### config.mk
export PLATFORM = asap7
export DESIGN_NAME = nv_lane_sched_flat
export DESIGN_NICKNAME = d
export VERILOG_FILES = /design/src/rtl/nv_lane_sched_if.sv /design/src/rtl/nv_lane_sched.sv /design/src/flat_wrapper.sv
export SDC_FILE = /design/constraint.sdc
export NUM_CORES = 1
export LEC_CHECK = 0
export BUFFER_PORTS_ARGS = -buffer_cell BUFx4_ASAP7_75t_R
export CAP_MARGIN = 5
export CORE_ASPECT_RATIO = 1.4
export CORE_MARGIN = 3
export CORE_UTILIZATION = 55
export CORNER = TC
export DETAILED_ROUTE_END_ITERATION = 10
export GPL_TIMING_DRIVEN = 0
export PLACE_DENSITY = 0.77
export SLEW_MARGIN = 20
export SYNTH_ARGS = -nofsm -noshare
export SYNTH_HDL_FRONTEND = slang
export SYNTH_SLANG_ARGS = --single-unit
export TNS_END_PERCENT = 30
### constraint.sdc
# times in ps, capacitances in fF
create_clock -name SC_LANESCHED_CLOCK_50 -period 776 [get_ports SC_LANESCHED_CLOCK_50]
set_input_delay 116.4 -clock SC_LANESCHED_CLOCK_50 [delete_from_list [all_inputs] [get_ports SC_LANESCHED_CLOCK_50]]
set_output_delay 116.4 -clock SC_LANESCHED_CLOCK_50 [all_outputs]
set_load 0.5 [all_outputs]
### src/rtl/nv_lane_sched_if.sv
// Lane scheduler bus: game-side controls in, lane load/shift strobes out.
// The game FSM side uses the master modport; the scheduler uses slave.
interface nv_lane_sched_if #(
  parameter int unsigned DATAWIDTH_BUS    = 8,
  parameter int unsigned DATAWIDTH_ESTADO = 3,
  parameter int unsigned DATAWIDTH_NVL    = 2
);
  logic [DATAWIDTH_ESTADO-1:0] SC_LANESCHED_ESTADO_IN;
  logic [DATAWIDTH_NVL-1:0]    SC_LANESCHED_NVL_IN;
  logic                        SC_LANESCHED_CN_IN;
  logic                        SC_LANESCHED_TICK_IN;
  logic [DATAWIDTH_BUS-1:0]    SC_LANESCHED_PAT_OUT;
  logic [3:0]                  SC_LANESCHED_LOAD_OUT;
  logic [3:0]                  SC_LANESCHED_SHIFT_OUT;
  logic                        SC_LANESCHED_BUSY_OUT;

  modport master (
    output SC_LANESCHED_ESTADO_IN, SC_LANESCHED_NVL_IN, SC_LANESCHED_CN_IN, SC_LANESCHED_TICK_IN,
    input  SC_LANESCHED_PAT_OUT, SC_LANESCHED_LOAD_OUT, SC_LANESCHED_SHIFT_OUT,
           SC_LANESCHED_BUSY_OUT
  );

  modport slave (
    input  SC_LANESCHED_ESTADO_IN, SC_LANESCHED_NVL_IN, SC_LANESCHED_CN_IN, SC_LANESCHED_TICK_IN,
    output SC_LANESCHED_PAT_OUT, SC_LANESCHED_LOAD_OUT, SC_LANESCHED_SHIFT_OUT,
           SC_LANESCHED_BUSY_OUT
  );
endinterface

### src/rtl/nv_lane_sched.sv
// Four-lane traffic level scheduler: loads each lane's pattern over the shared
// bus, then issues per-lane shift strobes at level-scaled periods of the base tick.
// Optional macro LANESCHED_STAGGER_EN: due lanes queue in a pending register and
// are released one per cycle, lowest index first, so SHIFT_OUT is never multi-hot.
module nv_lane_sched #(
  parameter int unsigned               DATAWIDTH_BUS    = 8,
  parameter int unsigned               DATAWIDTH_ESTADO = 3,
  parameter int unsigned               DATAWIDTH_NVL    = 2,
  parameter int unsigned               PERW             = 4,
  parameter logic [DATAWIDTH_BUS-1:0] LANE0_PAT        = 8'hC0,
  parameter logic [DATAWIDTH_BUS-1:0] LANE1_PAT        = 8'h30,
  parameter logic [DATAWIDTH_BUS-1:0] LANE2_PAT        = 8'h0C,
  parameter logic [DATAWIDTH_BUS-1:0] LANE3_PAT        = 8'h81,
  parameter int unsigned               LANE0_PER        = 8,
  parameter int unsigned               LANE1_PER        = 6,
  parameter int unsigned               LANE2_PER        = 4,
  parameter int unsigned               LANE3_PER        = 12
) (
  input logic            SC_LANESCHED_CLOCK_50,
  input logic            SC_LANESCHED_RESET,
  nv_lane_sched_if.slave bus
);

  localparam logic [DATAWIDTH_ESTADO-1:0] EstPlay  = DATAWIDTH_ESTADO'(1);
  localparam logic [DATAWIDTH_ESTADO-1:0] EstPause = DATAWIDTH_ESTADO'(2);

  typedef enum logic [1:0] {StIdle, StLoad, StRun, StPause} state_e;

  state_e                     state_q, state_d;
  logic [1:0]                 idx_q, idx_d;
  logic [DATAWIDTH_NVL-1:0]   lvl_q, lvl_d;
  logic [PERW-1:0]            cnt_q [4];
  logic [PERW-1:0]            cnt_d [4];
  logic [DATAWIDTH_BUS-1:0]   pat_q, pat_d;
  logic [3:0]                 load_q, load_d;
  logic [3:0]                 shift_q, shift_d;
  logic                       busy_q, busy_d;
  logic [3:0]                 due;
  logic                       stay_run;
  logic                       is_play, is_pause, is_stop;

`ifdef LANESCHED_STAGGER_EN
  logic [3:0] pend_q, pend_d;
  logic [3:0] req, grant;
`endif

  function automatic logic [DATAWIDTH_BUS-1:0] lane_pat(input logic [1:0] k);
    logic [DATAWIDTH_BUS-1:0] p;
    unique case (k)
      2'd0: p = LANE0_PAT;
      2'd1: p = LANE1_PAT;
      2'd2: p = LANE2_PAT;
      2'd3: p = LANE3_PAT;
    endcase
    return p;
  endfunction

  // Effective period: base period shifted down by level, never below 1.
  function automatic logic [PERW-1:0] eff_per(input logic [1:0] k,
                                               input logic [DATAWIDTH_NVL-1:0] l);
    logic [PERW-1:0] base;
    logic [PERW-1:0] p;
    unique case (k)
      2'd0: base = PERW'(LANE0_PER);
      2'd1: base = PERW'(LANE1_PER);
      2'd2: base = PERW'(LANE2_PER);
      2'd3: base = PERW'(LANE3_PER);
    endcase
    p = base >> l;
    if (p == '0) p = PERW'(1);
    return p;
  endfunction

  // Rotate left by the latched level, via the upper half of a doubled word.
  function automatic logic [DATAWIDTH_BUS-1:0] rotl(input logic [DATAWIDTH_BUS-1:0] p,
                                                    input logic [DATAWIDTH_NVL-1:0] l);
    logic [2*DATAWIDTH_BUS-1:0] w;
    w = {p, p} << l;
    return w[2*DATAWIDTH_BUS-1:DATAWIDTH_BUS];
  endfunction

  assign is_play  = (bus.SC_LANESCHED_ESTADO_IN == EstPlay);
  assign is_pause = (bus.SC_LANESCHED_ESTADO_IN == EstPause);
  assign is_stop  = !is_play && !is_pause;

  // Next-state, lane counters and registered-output values.
  always_comb begin
    state_d  = state_q;
    idx_d    = idx_q;
    lvl_d    = lvl_q;
    cnt_d    = cnt_q;
    due      = '0;
    stay_run = 1'b0;

    unique case (state_q)
      StIdle: begin
        if (is_play) begin
          state_d = StLoad;
          lvl_d   = bus.SC_LANESCHED_NVL_IN;
          idx_d   = 2'd0;
        end
      end
      StLoad: begin
        if (idx_q == 2'd3) begin
          state_d = StRun;
          for (int k = 0; k < 4; k++) cnt_d[k] = '0;
        end else begin
          idx_d = idx_q + 2'd1;
        end
      end
      StRun: begin
        if (is_stop) begin
          state_d = StIdle;
        end else if (bus.SC_LANESCHED_CN_IN) begin
          state_d = StLoad;
          lvl_d   = bus.SC_LANESCHED_NVL_IN;
          idx_d   = 2'd0;
        end else if (is_pause) begin
          state_d = StPause;
        end else begin
          stay_run = 1'b1;
        end
      end
      StPause: begin
        if (is_stop) begin
          state_d = StIdle;
        end else if (bus.SC_LANESCHED_CN_IN) begin
          state_d = StLoad;
          lvl_d   = bus.SC_LANESCHED_NVL_IN;
          idx_d   = 2'd0;
        end else if (is_play) begin
          state_d = StRun;
        end
      end
      default: state_d = StIdle;
    endcase

    // Ticks only count while RUN persists; a tick on a leaving cycle is dropped.
    if (stay_run && bus.SC_LANESCHED_TICK_IN) begin
      for (int k = 0; k < 4; k++) begin
        if (cnt_q[k] == eff_per(2'(k), lvl_q) - PERW'(1)) begin
          cnt_d[k] = '0;
          due[k]   = 1'b1;
        end else begin
          cnt_d[k] = cnt_q[k] + PERW'(1);
        end
      end
    end

    busy_d = (state_d == StLoad);
    load_d = (state_d == StLoad) ? (4'b0001 << idx_d) : 4'b0000;
    pat_d  = (state_d == StLoad) ? rotl(lane_pat(idx_d), lvl_d) : '0;

`ifdef LANESCHED_STAGGER_EN
    req     = pend_q | due;
    grant   = req & (~req + 4'd1);
    pend_d  = pend_q;
    shift_d = 4'b0000;
    if (state_d == StLoad || state_d == StIdle) begin
      pend_d = '0;
    end else if (stay_run) begin
      shift_d = grant;
      pend_d  = req & ~grant;
    end
`else
    shift_d = due;
`endif
  end

  // State, counters and registered outputs.
  always_ff @(posedge SC_LANESCHED_CLOCK_50 or negedge SC_LANESCHED_RESET) begin
    if (!SC_LANESCHED_RESET) begin
      state_q <= StIdle;
      idx_q   <= '0;
      lvl_q   <= '0;
      for (int k = 0; k < 4; k++) cnt_q[k] <= '0;
      pat_q   <= '0;
      load_q  <= '0;
      shift_q <= '0;
      busy_q  <= 1'b0;
    end else begin
      state_q <= state_d;
      idx_q   <= idx_d;
      lvl_q   <= lvl_d;
      cnt_q   <= cnt_d;
      pat_q   <= pat_d;
      load_q  <= load_d;
      shift_q <= shift_d;
      busy_q  <= busy_d;
    end
  end

`ifdef LANESCHED_STAGGER_EN
  // Pending due lanes waiting for their one-hot shift slot.
  always_ff @(posedge SC_LANESCHED_CLOCK_50 or negedge SC_LANESCHED_RESET) begin
    if (!SC_LANESCHED_RESET) pend_q <= '0;
    else                     pend_q <= pend_d;
  end
`endif

  assign bus.SC_LANESCHED_PAT_OUT   = pat_q;
  assign bus.SC_LANESCHED_LOAD_OUT  = load_q;
  assign bus.SC_LANESCHED_SHIFT_OUT = shift_q;
  assign bus.SC_LANESCHED_BUSY_OUT  = busy_q;

endmodule
### src/flat_wrapper.sv
// flat-port wrapper written by rule: the top's interface ports become plain ports
module nv_lane_sched_flat 
#(
  parameter int unsigned               DATAWIDTH_BUS    = 8,
  parameter int unsigned               DATAWIDTH_ESTADO = 3,
  parameter int unsigned               DATAWIDTH_NVL    = 2,
  parameter int unsigned               PERW             = 4,
  parameter logic [DATAWIDTH_BUS-1:0] LANE0_PAT        = 8'hC0,
  parameter logic [DATAWIDTH_BUS-1:0] LANE1_PAT        = 8'h30,
  parameter logic [DATAWIDTH_BUS-1:0] LANE2_PAT        = 8'h0C,
  parameter logic [DATAWIDTH_BUS-1:0] LANE3_PAT        = 8'h81,
  parameter int unsigned               LANE0_PER        = 8,
  parameter int unsigned               LANE1_PER        = 6,
  parameter int unsigned               LANE2_PER        = 4,
  parameter int unsigned               LANE3_PER        = 12
)
  (SC_LANESCHED_CLOCK_50, SC_LANESCHED_RESET, bus_SC_LANESCHED_ESTADO_IN, bus_SC_LANESCHED_NVL_IN, bus_SC_LANESCHED_CN_IN, bus_SC_LANESCHED_TICK_IN, bus_SC_LANESCHED_PAT_OUT, bus_SC_LANESCHED_LOAD_OUT, bus_SC_LANESCHED_SHIFT_OUT, bus_SC_LANESCHED_BUSY_OUT);
  nv_lane_sched_if #(.DATAWIDTH_BUS(DATAWIDTH_BUS), .DATAWIDTH_ESTADO(DATAWIDTH_ESTADO), .DATAWIDTH_NVL(DATAWIDTH_NVL)) bus_i ();
  input logic SC_LANESCHED_CLOCK_50;
  input logic SC_LANESCHED_RESET;
  input wire logic [$bits(bus_i.SC_LANESCHED_ESTADO_IN)-1:0] bus_SC_LANESCHED_ESTADO_IN;
  input wire logic [$bits(bus_i.SC_LANESCHED_NVL_IN)-1:0] bus_SC_LANESCHED_NVL_IN;
  input wire logic [$bits(bus_i.SC_LANESCHED_CN_IN)-1:0] bus_SC_LANESCHED_CN_IN;
  input wire logic [$bits(bus_i.SC_LANESCHED_TICK_IN)-1:0] bus_SC_LANESCHED_TICK_IN;
  output wire logic [$bits(bus_i.SC_LANESCHED_PAT_OUT)-1:0] bus_SC_LANESCHED_PAT_OUT;
  output wire logic [$bits(bus_i.SC_LANESCHED_LOAD_OUT)-1:0] bus_SC_LANESCHED_LOAD_OUT;
  output wire logic [$bits(bus_i.SC_LANESCHED_SHIFT_OUT)-1:0] bus_SC_LANESCHED_SHIFT_OUT;
  output wire logic [$bits(bus_i.SC_LANESCHED_BUSY_OUT)-1:0] bus_SC_LANESCHED_BUSY_OUT;
  assign bus_i.SC_LANESCHED_ESTADO_IN = bus_SC_LANESCHED_ESTADO_IN;
  assign bus_i.SC_LANESCHED_NVL_IN = bus_SC_LANESCHED_NVL_IN;
  assign bus_i.SC_LANESCHED_CN_IN = bus_SC_LANESCHED_CN_IN;
  assign bus_i.SC_LANESCHED_TICK_IN = bus_SC_LANESCHED_TICK_IN;
  assign bus_SC_LANESCHED_PAT_OUT = bus_i.SC_LANESCHED_PAT_OUT;
  assign bus_SC_LANESCHED_LOAD_OUT = bus_i.SC_LANESCHED_LOAD_OUT;
  assign bus_SC_LANESCHED_SHIFT_OUT = bus_i.SC_LANESCHED_SHIFT_OUT;
  assign bus_SC_LANESCHED_BUSY_OUT = bus_i.SC_LANESCHED_BUSY_OUT;
  nv_lane_sched #(.DATAWIDTH_BUS(DATAWIDTH_BUS), .DATAWIDTH_ESTADO(DATAWIDTH_ESTADO), .DATAWIDTH_NVL(DATAWIDTH_NVL), .PERW(PERW), .LANE0_PAT(LANE0_PAT), .LANE1_PAT(LANE1_PAT), .LANE2_PAT(LANE2_PAT), .LANE3_PAT(LANE3_PAT), .LANE0_PER(LANE0_PER), .LANE1_PER(LANE1_PER), .LANE2_PER(LANE2_PER), .LANE3_PER(LANE3_PER)) u_core (.SC_LANESCHED_CLOCK_50(SC_LANESCHED_CLOCK_50), .SC_LANESCHED_RESET(SC_LANESCHED_RESET), .bus(bus_i));
endmodule
* Word level (Yosys, flattened, before mapping)
Index checks and enable logic that the tools add are counted.
Cells by class: add/sub/neg operators 9, mux-type cells 45, shift-type cells 6, reductions and logical operators 14, equality and inequality tests 14
Operators by type and width (count):
- $mux W4 | 14
- $mux W16 | 3
- $pmux W8 S4 | 1
- $mux W2 | 15
- $add A4 B1 Y4 const B | 4
- $eq A4 B4 Y1 | 4
- $logic_not A4 Y1 | 4
- $shl A16 B2 Y16 | 1
- $sub A4 B1 Y4 const B | 4
- $eq A2 B2 Y1 const B | 5
- $mux W1 | 8
- $mux W8 | 1
- $pmux W2 S4 | 1
- $shr A3 B2 Y4 const A | 2
- $shr A4 B2 Y4 const A | 2
- $eq A2 B1 Y1 const B | 3
- $pmux W2 S3 | 1
- $logic_not A2 Y1 | 2
- $pmux W2 S2 | 1
- $reduce_bool A2 Y1 | 2
- $shl A1 B2 Y4 const A | 1
- $eq A3 B1 Y1 const B | 1
- $eq A3 B2 Y1 const B | 1
- $add A2 B1 Y2 const B | 1
- 4 further kinds | 6
Storage, ports and cells: register bits after elaboration 39, logic and storage cells 99, input bits 9, output and inout bits 17

* Logic depth before layout (Yosys ltp)
Gate-level depths: netlist of run 1.
word-level depth 11, gate-level depth with buffers 9, gate-level depth less buffers 7

* Worst setup path before layout of run 1
No wires, ideal clock.
kind input to register, from input bus_SC_LANESCHED_ESTADO_IN[1], to register u_core.cnt_q[1] (netlist name), library setup time 8.5 ps, slack 427.5 ps, stages 9, buffers on the path 3, arrival time 340.0 ps, data required time 767.5 ps, path through BUFx6f XNOR2x1 OR4x1 OR3x1 BUFx6f AND2x4 BUFx4f AO21x1 AO21x1
On the way: longest elaborated chain between the ends 8
RTL lines:
- from (decl) | RTL line flat_wrapper.sv:21 | input wire logic [$bits(bus_i.SC_LANESCHED_ESTADO_IN)-1:0] bus_SC_LANESCHED_ESTADO_IN;
- $eq A3 B2 Y1 or $eq A3 B1 Y1 (tied branches) | RTL line nv_lane_sched.sv:83, nv_lane_sched.sv:82
- $mux W1 or $logic_not A1 Y1 (tied branches) | RTL line nv_lane_sched.sv:118, nv_lane_sched.sv:84
- $mux W1 or $logic_and A1 B1 Y1 (tied branches) | RTL line nv_lane_sched.sv:114, nv_lane_sched.sv:84
- $mux W1 (*) | RTL line nv_lane_sched.sv:112 | if (is_stop) begin
- $mux W1 (*) | RTL line nv_lane_sched.sv:95 | unique case (state_q)
- $logic_and A1 B1 Y1 (*) | RTL line nv_lane_sched.sv:139 | if (stay_run && bus.SC_LANESCHED_TICK_IN) begin
- $reduce_bool A2 Y1 (no line)
- $reduce_and A2 Y1 (no line)
- to (signal assigned) | RTL line nv_lane_sched.sv:185 | cnt_q <= cnt_d;
- to (decl) | RTL line nv_lane_sched.sv:32 | logic [PERW-1:0] cnt_q [4];
Every way passes the cells marked *; elsewhere a longest branch is shown, timed or not. A chain may end at the register's enable or synchronous reset.

* Worst setup path after layout of run 1
from input bus_SC_LANESCHED_ESTADO_IN[0], to register u_core.cnt_q[1] (netlist name)
The elaborated chain is that of the path after synthesis.

==> flow_metrics.tcl, run 1 <==
set metrics [dict create \
    fin_skew_ps 6.14 \
    worst_slack_ps 452 \
    tritoncts "done" \
    die_x_um 12.7 \
    fill_cells 353 \
    hold_viol 0 \
    period_share_pct 41.7 \
    status "finished, final reports clean" \
    drive_gt1_share_pct 28.9 \
    slowest_stage "OR4x1" \
    slew_headroom_pct 71.0 \
    nNetsFinal 337 \
    cts_buffer_depth 2 \
    postCtsSetupRepairBufs 0 \
    dpl.hpwl_um 477 \
    synthesis.area_sq_um 34.3 \
    vias 2396 \
    whs_ps 72.2 \
    avgRoutedWirePerCell_um 1.54 \
    crit_family "simple AND/OR/NAND/NOR gates" \
    drc 0 \
    numCtsBuffers 5 \
    area_growth_syn_to_layout_pct 20.0 \
    critPathBufInv 3 \
    cts-root-buf "BUFx2" \
    setup_viol 0 \
    gp_congestion 0.536 \
    cp-start-kind "primary input" \
    grt_max_degree 40 \
    fmax_mhz 3090 \
    ys_ff_latch 39 \
    ys.warnings.count 1 \
    r2r_cells 8 \
    cts_sinks 39 \
    rsz0062_at_grt "false" \
    min_period_ps 324 \
    tightest_slew_ps 92.6 \
    grt_usage_pct 3.82 \
    path_class "in2reg" \
    rr_startpoint "u_core.state_q[1]$_DFF_PN0_" \
    fin_tns_setup_ps 0 \
    ys_types 37 \
    critPathMaxStageDelay_ps 49 \
    r2r_slack_ps 461 \
    syn_avg_cell_area_sq_um 0.133 \
    clock_latency_ps 54 \
    dr.pass1.iters 3 \
    cp.required_ps 825 \
    hold_buffers 0 \
    ant_nets 0 \
    ir_worst_vdd_v 0.00172 \
    syn_inst 259 \
    dieArea_sq_um 195 \
    post-place-cells 387 \
    gr-total-overflow 0 \
    worst-path-max-fanout 10 \
    power_leakage_nw 31.0 \
    cts-htree-levels 2 \
    path_cells "BUFx4 -> XNOR2x1 -> OR4x1 -> OR3x1 -> BUFx6f -> AND2x4 -> BUFx4f -> AO21x1 -> AO21x1" \
    start_util_pct 58.0 \
    cts_resized 0 \
    vias_per_cell 6.07 \
    stdcell_count 395 \
    regToRegEndpoint "u_core.bus.SC_LANESCHED_PAT_OUT[3]$_DFF_PN0_" \
    fp.coreArea_sq_um 59.2 \
    io-pin-count 26 \
    first_global_vias 2140 \
    n_antenna_cell 0 \
    chipHeight_um 15.3 \
    slew_viol_final 0 \
    path_depth 9 \
    hold_path_class "in2async" \
    crit_arrival_ps 373 \
    endpoint_kind "flip-flop" \
    numPortBuffers 24 \
    crit_top_cell "AO21x1" \
    wl_um 609 \
    power_density_nw_per_um2 6220 \
    multi_input_area_sq_um 15.9 \
    report.power.total_w 0.000256 \
    drtIter0Drc 66 \
    num_rows 33 \
    path_clk_slew_ps 38 \
    seqCellArea_sq_um 14.8 \
    place_ws_ps 398 \
    grt_pass1_wl_um 988 \
    cap_violations 0 \
    synth-seq-area-share_pct 43.1 \
]
report_power, final:
part,internal (W),switching [W],total [W],leakage (nW)
Sequential,0.0000583,0.00000636,0.0000647,5.85
Combinational,0.0000805,0.0000746,0.000155,24.2
Clock,0.0000168,0.0000195,0.0000363,0.964
placed cells by master, fill, tap and decap left out:
master       count
AND5x1           3
XNOR2x2          3
BUFx2            8
OR4x2            2
NOR2x1           7
NAND3x1          1
OR4x1            5
NOR3x1           1
AND2x4           1
AO21x2           2
XNOR2x1          1
OR5x2            1
INVx1           47
AND3x1          29
AO21x1          27
AO22x1           1
AO32x1           6
INVx3            2
OR3x1           12
OA21x2           9
BUFx6f           5
BUFx10           1
DFFASRHQNx1     39
TIEHIx1         39
INVx2            2
NAND2x2          1
AND4x1           6
OA31x2           1
BUFx4f           1
BUFx3            1
OA211x2         10
AOI21x1          2
AO221x1          1
NAND2x1          5
INVx4            2
BUFx8            1
OAI21x1          2
BUFx4           24
AND2x2          14
XOR2x2           4
registers in the layout (all words and copies together) (netlist names):
register                           flops
u_core.idx_q                           2
u_core.bus.SC_LANESCHED_LOAD_OUT       4
u_core.lvl_q                           2
u_core.bus.SC_LANESCHED_PAT_OUT        8
u_core.bus.SC_LANESCHED_SHIFT_OUT      4
u_core.state_q                         2
u_core.bus.SC_LANESCHED_BUSY_OUT       1
u_core.cnt_q                          16
worst register-to-register path: stages, from the launching register on:
cell	delay [ps]
DFFASRHQNx1	64
BUFx6f	26
INVx3	13
OR4x2	59
AND2x2	32
OA211x2	44
BUFx6f	25
AND3x1	17
AO32x1	29
layer usage:
metal | part of all wire (%) | routed length (um) | GRT usage, %
M4 | 9.7 | 59 | 1.43
M2 | 37 | 228 | 8.12
M3 | 50 | 305 | 7.89
M6 | 0 | 0 | 0
M7 | 0 | 0 | 0
M5 | 2.5 | 15 | 1.03
cells in the mapped netlist, drive strengths merged:
cell / number / share of area [%]
INV: 52 / 7.1
DFFASRHQN: 39 / 43
AND3: 29 / 7.4
AO21: 29 / 7.5
AND2: 15 / 4.0
OR3: 12 / 3.1
BUF: 10 / 3.4
OA211: 10 / 3.4
OA21: 9 / 2.7
NOR2: 7 / 1.8
OR4: 7 / 2.2
AND4: 6 / 1.8
AO32: 6 / 2.0
NAND2: 6 / 1.7
XNOR2: 4 / 1.9
XOR2: 4 / 1.9
AND5: 3 / 1.0
AOI21: 2 / 0.68
OAI21: 2 / 0.68
AO221: 1 / 0.42
AO22: 1 / 0.38
NAND3: 1 / 0.47
NOR3: 1 / 0.47
OA31: 1 / 0.64
OR5: 1 / 0.38
TIEHI: 1 / 0.13
per-stage QoR:
step	cell area [sq um]	util, %
after global routing	41.2	69.6
after global placement	40.4	68.2
final	41.2	69.6
after CTS	41.2	69.6
after detailed placement	40.4	68.2
after floorplan	36.0	-
kinds of logic after synthesis:
| group | count (synthesis) | synth area share, % |
|---|---|---|
| simple gates | 88 | 24.2 |
| buf+inv | 62 | 10.4 |
| xor+xnor | 8 | 3.78 |
| flops | 39 | 43.1 |
| compound gates | 61 | 18.4 |
| other cells | 1 | 0.127 |
worst max path at each step:
stage | from | to | slack [ps]
floorplan | bus_SC_LANESCHED_ESTADO_IN[1] | u_core.cnt_q[1]$_DFFE_PN0P_ | 427
global placement | bus_SC_LANESCHED_ESTADO_IN[0] | u_core.cnt_q[1]$_DFFE_PN0P_ | 400
detailed placement | bus_SC_LANESCHED_ESTADO_IN[0] | u_core.cnt_q[1]$_DFFE_PN0P_ | 398
CTS | bus_SC_LANESCHED_ESTADO_IN[0] | u_core.cnt_q[1]$_DFFE_PN0P_ | 456
global route | bus_SC_LANESCHED_ESTADO_IN[0] | u_core.cnt_q[1]$_DFFE_PN0P_ | 451
finish | bus_SC_LANESCHED_ESTADO_IN[0] | u_core.cnt_q[1]$_DFFE_PN0P_ | 452
layout make-up:
class	count	area share, %
tie cells	39	4.14
clock buffers	7	1.81
flip-flops and latches	39	35.9
multi-input cells	157	38.7
repair buffers	24	5.95
plain buffers	10	2.80
clock inverters	1	0.177
well taps	66	4.67
inverters	52	5.88
Power figures use the tool's default switching activity.
==> inputs of run 2 (changes only) <==
--- a/config.mk
+++ b/config.mk
@@ -9,11 +9,11 @@
 export CAP_MARGIN = 5
 export CORE_ASPECT_RATIO = 1.4
 export CORE_MARGIN = 3
-export CORE_UTILIZATION = 55
+export CORE_UTILIZATION = 54
 export CORNER = TC
 export DETAILED_ROUTE_END_ITERATION = 10
 export GPL_TIMING_DRIVEN = 0
-export PLACE_DENSITY = 0.77
+export PLACE_DENSITY = 0.78
 export SLEW_MARGIN = 20
 export SYNTH_ARGS = -nofsm -noshare
 export SYNTH_HDL_FRONTEND = slang
==> constraint.sdc (replaced) <==
# times in ps, capacitances in fF
create_clock -name SC_LANESCHED_CLOCK_50 -period 260 [get_ports SC_LANESCHED_CLOCK_50]
set_input_delay 39 -clock SC_LANESCHED_CLOCK_50 [delete_from_list [all_inputs] [get_ports SC_LANESCHED_CLOCK_50]]
set_output_delay 39 -clock SC_LANESCHED_CLOCK_50 [all_outputs]
set_load 0.5 [all_outputs]
==> run 2 against run 1 <==
  * The run now ends with negative setup slack unresolved
  * Die area increased by 1.0%
  * Largest power group unchanged
  * Combinational power grew to 3.6 times the previous value
  * Flip-flop and latch count did not move
  * Hold slack got worse by 63 ps
  * Design area rose by 7.1%
  * Routed wire length increased by 10%
  * Count of clock-buffer cells in the layout is the same
  * Critical endpoint is now u_core.bus.SC_LANESCHED_PAT_OUT[3]$_DFF_PN0_
==> flow_metrics.tcl, run 2 (synthesis gave the netlist of run 1 again) <==
set metrics [dict create \
    r2r_cells 8 \
    path_class "reg2reg" \
    final_util_pct 71.8 \
    tightest_slew_ps 94.4 \
    regToRegEndpoint "u_core.bus.SC_LANESCHED_PAT_OUT[3]$_DFF_PN0_" \
    slew_headroom_pct 70.5 \
    dr.pass1.iters 2 \
    intPower_w 0.000531 \
    whs_ps 9.07 \
    chipHeight_um 15.4 \
    fin_skew_ps 5.64 \
    worst_slack_ps -46.1 \
    p_clk_share_pct 12.7 \
    dpl.hpwl_um 500 \
    worst-path-max-fanout 6 \
    n_antenna_cell 0 \
    r2r_slack_ps -46 \
    vias 2678 \
    post-place-cells 389 \
    cap_violations 0 \
    period_share_pct 118 \
    grt.busiest_layer "M2" \
    layout_common_cells "INVx1, DFFASRHQNx1, TIEHIx1" \
    grt_usage_pct 4.20 \
    endpoint_kind "flip-flop" \
    ir_worst_vdd_v 0.00572 \
    vias_per_cell 6.35 \
    setup_viol 31 \
    failed_checks "negative setup slack" \
    avgRoutedWirePerCell_um 1.59 \
    rr_startpoint "u_core.state_q[1]$_DFF_PN0_" \
    fp.coreArea_sq_um 61.5 \
    io-pin-count 26 \
    min_period_ps 306 \
    use_m2_pct 8.86 \
    mostFrequentLayoutCell "INVx1" \
    cts_sinks 39 \
    stdcell_count 422 \
    area_growth_syn_to_layout_pct 28.5 \
    grt_max_degree 40 \
    status "finished with violations" \
    power_leakage_nw 36.1 \
    m3_usage_pct 8.78 \
    m4_usage_pct 1.16 \
    cp.required_ps 296 \
    p_seq_share_pct 22.5 \
    cts_buffer_depth 2 \
    drtIter0Drc 51 \
    first_global_vias 2376 \
    drc 0 \
    p_comb_share_pct 64.7 \
    power_switching_w 0.000327 \
    slew_viol_final 0 \
    start_util_pct 55.8 \
    cts-htree-levels 2 \
    clock_latency_ps 55 \
    power_density_nw_per_um2 19500 \
    nNetsFinal 362 \
    numCtsBuffers 5 \
    path_clk_slew_ps 37 \
    wl_um 670 \
    largest_register_ff_count 16 \
    power.share.switching_pct 38.1 \
    crit_arrival_ps 342 \
    largest-register "u_core.cnt_q" \
    tritoncts "done" \
    num_rows 34 \
    crit_path_start "u_core.state_q[1]$_DFF_PN0_" \
    grt_pass1_wl_mm 1.12 \
    rsz0062_at_grt "true" \
    fmax_mhz 3270 \
    hold_path_class "in2async" \
    dieArea_sq_um 197 \
    gr-total-overflow 0 \
    cp-start-kind "flip-flop" \
    die_x_um 12.7 \
    hold_viol 0 \
    gp_congestion 0.522 \
    cts-root-buf "BUFx2" \
    numPortBuffers 24 \
    drive_gt1_share_pct 34.7 \
    ant_nets 0 \
]
==> run 2: stage by stage <==
stage	setup TNS [ps]	total power (W)	cell area, sq um	worst slack [ps]
floorplan	-162	0.000586	36.0	-25.9
global placement	-560	0.000661	40.4	-43.2
detailed placement	-601	0.000666	40.4	-45.0
CTS	-717	0.000828	43.2	-47.4
global route	-1098	0.000896	44.1	-55.8
finish	-815	0.000858	44.1	-46.1
==> run 2: final cells by class <==
| cell class | count | area [sq um] |
|---|---|---|
| buffer | 10 | 1.31 |
| clock buffer | 7 | 0.744 |
| clock inverter | 1 | 0.0729 |
| fill | 321 | 17.4 |
| inverter | 52 | 2.48 |
| multi-input combinational | 157 | 16.2 |
| sequential | 39 | 14.8 |
| tap | 68 | 1.98 |
| tie | 39 | 1.71 |
| timing repair buffer | 49 | 4.80 |
==> run 2: critical path, cell delays in order (launching register included) <==
cell and delay, ps:
DFFASRHQNx1 67, BUFx6f 26, BUFx6f 19, OR4x2 51, AND3x1 24, AO21x2 35
INVx4 14, AND3x1 24, AO32x1 25
==> run 2: per-layer routing <==
metal	vias up	share of wire (%)	routed length, um
M7	-	0	0
M6	0	0	0
M5	0	2.5	17
M4	19	9.3	62
M3	150	53	354
M2	1481	35	235
M1	1028	-	-
==> run 2: timing repair <==
item	in CTS	in global routing
gates resized for setup	13	4
pin swaps	11	12
gates cloned	1	0
endpoints found under the setup margin	26	32
setup buffers	14	9
endpoints found under the hold margin	39	0
hold buffers	1	0
==> run 2: worst max path at each step <==
stage / endpoint / slack (ps) / cells past startpoint
global placement: u_core.bus.SC_LANESCHED_PAT_OUT[3]$_DFF_PN0_ / -43 / 8
finish: u_core.bus.SC_LANESCHED_PAT_OUT[3]$_DFF_PN0_ / -46 / 8
detailed placement: u_core.bus.SC_LANESCHED_PAT_OUT[3]$_DFF_PN0_ / -45 / 8
floorplan: u_core.bus.SC_LANESCHED_PAT_OUT[3]$_DFF_PN0_ / -26 / 8
CTS: u_core.bus.SC_LANESCHED_PAT_OUT[3]$_DFF_PN0_ / -47 / 8
global route: u_core.bus.SC_LANESCHED_PAT_OUT[3]$_DFF_PN0_ / -56 / 8
==> run 2: power by group through the flow <==
stage | sequential, W | clock [W] | combinational [W]
after floorplan | 0.000196 | 0 | 0.000390
after CTS | 0.000194 | 0.000110 | 0.000525
after global placement | 0.000198 | 0 | 0.000463
final | 0.000193 | 0.000109 | 0.000556
after global routing | 0.000196 | 0.000116 | 0.000584
after detailed placement | 0.000199 | 0 | 0.000468
==> inputs of run 3 (changes only) <==
==> constraint.sdc (replaced) <==
# times in ps, capacitances in fF
create_clock -name SC_LANESCHED_CLOCK_50 -period 256 [get_ports SC_LANESCHED_CLOCK_50]
set_input_delay 76.8 -clock SC_LANESCHED_CLOCK_50 [delete_from_list [all_inputs] [get_ports SC_LANESCHED_CLOCK_50]]
set_output_delay 76.8 -clock SC_LANESCHED_CLOCK_50 [all_outputs]
set_load 0.5 [all_outputs]
==> run 3 against run 2 <==
  * The flow still finishes with violations (negative setup slack)
  * Fmax up 1.4%
  * Via count decreased by 5.6%
  * Power down 1.7%
  * Count of clock-buffer cells in the layout did not move
  * Non-clock buffer count shrank 5
  * Clock skew is 0.36 ps lower
  * Sequential power is 2% higher
  * Design area decreased by 0.59%
  * Critical path type unchanged
==> flow_metrics.tcl, run 3 (synthesis gave the netlist of run 1 again) <==
set metrics [dict create \
    power_leakage_nw 36.0 \
    avgRoutedWirePerCell_um 1.62 \
    endpoint_kind "flip-flop" \
    drc 0 \
    path_class "reg2reg" \
    numPortBuffers 24 \
    period_share_pct 118 \
    rsz0062_at_grt "true" \
    chipHeight_um 15.4 \
    io-pin-count 26 \
    fin_skew_ps 5.28 \
    numCtsBuffers 5 \
    vias_per_cell 6.08 \
    final_util_pct 71.3 \
    failed_checks "negative setup slack" \
    path_cells "BUFx6f -> INVx5 -> OR5x2 -> AND3x1 -> AO21x2 -> INVx4 -> AND3x1 -> AO32x1" \
    ant_nets 0 \
    largest_register_ff_count 16 \
    cap_violations 0 \
    drtIter0Drc 57 \
    mostFrequentLayoutCell "INVx1" \
    worst-path-max-fanout 7 \
    dieArea_sq_um 197 \
    power_density_nw_per_um2 19200 \
    crit_family "simple AND/OR/NAND/NOR gates" \
    vias 2529 \
    worst_slack_ps -45.9 \
    slew_headroom_pct 71.2 \
    layout_common_cells "INVx1, DFFASRHQNx1, TIEHIx1" \
    ir_worst_vdd_v 0.00532 \
    report.power.total_w 0.000844 \
    fmax_mhz 3310 \
    cts_sinks 39 \
    cts-htree-levels 2 \
    wl_m3_um 362 \
    gr-total-overflow 0 \
    wl_m2_um 240 \
    wl_m4_um 52 \
    crit_top_cell "AND3x1" \
    crit_arrival_ps 335 \
    dpl.hpwl_um 494 \
    largest-register "u_core.cnt_q" \
    drive_gt1_share_pct 34.2 \
    status "finished with violations" \
    start_util_pct 55.8 \
    r2r_slack_ps -46 \
    cts-root-buf "BUFx2" \
    gp_congestion 0.530 \
    grt_max_degree 40 \
    fill_cells 355 \
    num_rows 34 \
    dr.pass1.iters 3 \
    fp.coreArea_sq_um 61.5 \
    fin_tns_setup_ps -495 \
    cp.required_ps 289 \
    hold_viol 0 \
    wl_um 675 \
    grt_usage_pct 4.11 \
    critPathMaxStageDelay_ps 65 \
    setup_viol 24 \
    tightest_slew_ps 92.2 \
    path_clk_slew_ps 34 \
    min_period_ps 302 \
    hold_path_class "in2async" \
    slowest_stage "DFFASRHQNx1" \
    grt_pass1_wl_mm 1.08 \
    n_antenna_cell 0 \
    critPathBufInv 3 \
    cts_buffer_depth 2 \
    clock_latency_ps 53 \
    tritoncts "done" \
    area_growth_syn_to_layout_pct 27.7 \
    cp-start-kind "flip-flop" \
    slew_viol_final 0 \
    die_x_um 12.7 \
    nNetsFinal 357 \
    first_global_vias 2322 \
    place_ws_ps -76.5 \
]
-- run 3: cell types whose count changed in the layout (fill, tap and decap cells not counted), sizes merged --
cell | previous run | this run
BUF | 66 | 61
INV | 53 | 52
-- run 3: power by group --
part | switching [W] | total, W | internal [W] | leakage (nW)
sequential | 0.0000197 | 0.000197 | 0.000177 | 5.85
combinational | 0.000248 | 0.000543 | 0.000294 | 29.3
clock | 0.0000553 | 0.000105 | 0.0000493 | 0.887
-- run 3: final cells by class --
type | count | area (sq um) | area share, %
multi-input cells | 157 | 16.3 | 37.1
flip-flops and latches | 39 | 14.8 | 33.7
repair buffers | 44 | 4.37 | 9.98
inverters | 52 | 2.51 | 5.72
well taps | 68 | 1.98 | 4.52
tie cells | 39 | 1.71 | 3.89
plain buffers | 10 | 1.46 | 3.33
clock buffers | 7 | 0.744 | 1.70
-- run 3: per-stage QoR --
stage	std cells	hold slack (ps)	instance area, sq um
CTS	411	33.6	43.2
detailed placement	389	78.2	40.6
global placement	389	74.6	40.6
floorplan	297	55.6	36.1
global route	416	33.5	43.8
finish	416	34.7	43.8
-- run 3: path summary, 6_finish.rpt --
kind | start | end | cells past startpoint
max | u_core.state_q[1]$_DFF_PN0_ | u_core.bus.SC_LANESCHED_PAT_OUT[3]$_DFF_PN0_ | 8
min | SC_LANESCHED_RESET | u_core.idx_q[1]$_DFF_PN0_ | 1
max reg2reg | u_core.state_q[1]$_DFF_PN0_ | u_core.bus.SC_LANESCHED_PAT_OUT[3]$_DFF_PN0_ | 8
min reg2reg | u_core.cnt_q[15]$_DFFE_PN0P_ | u_core.bus.SC_LANESCHED_SHIFT_OUT[0]$_DFF_PN0_ | 2
max in group asynchronous | SC_LANESCHED_RESET | u_core.lvl_q[0]$_DFF_PN0_ | 1
min in group SC_LANESCHED_CLOCK_50 | bus_SC_LANESCHED_NVL_IN[0] | u_core.lvl_q[0]$_DFF_PN0_ | 4
-- run 3: repair_timing --
| action | in CTS | in global routing |
|---|---|---|
| gates cloned | 1 | 0 |
| pin swaps | 13 | 7 |
| setup endpoints to repair | 27 | 26 |
| hold buffers | 0 | 0 |
| gates resized for setup | 14 | 7 |
| setup buffers | 14 | 5 |
-- run 3: layer usage --
| layer | global-route usage [%] | vias to the layer above |
|---|---|---|
| M6 | 0 | 0 |
| M1 | - | 1016 |
| M3 | 8.90 | 106 |
| M4 | 1.04 | 22 |
| M7 | 0 | - |
| M5 | 1.52 | 2 |
| M2 | 8.33 | 1383 |
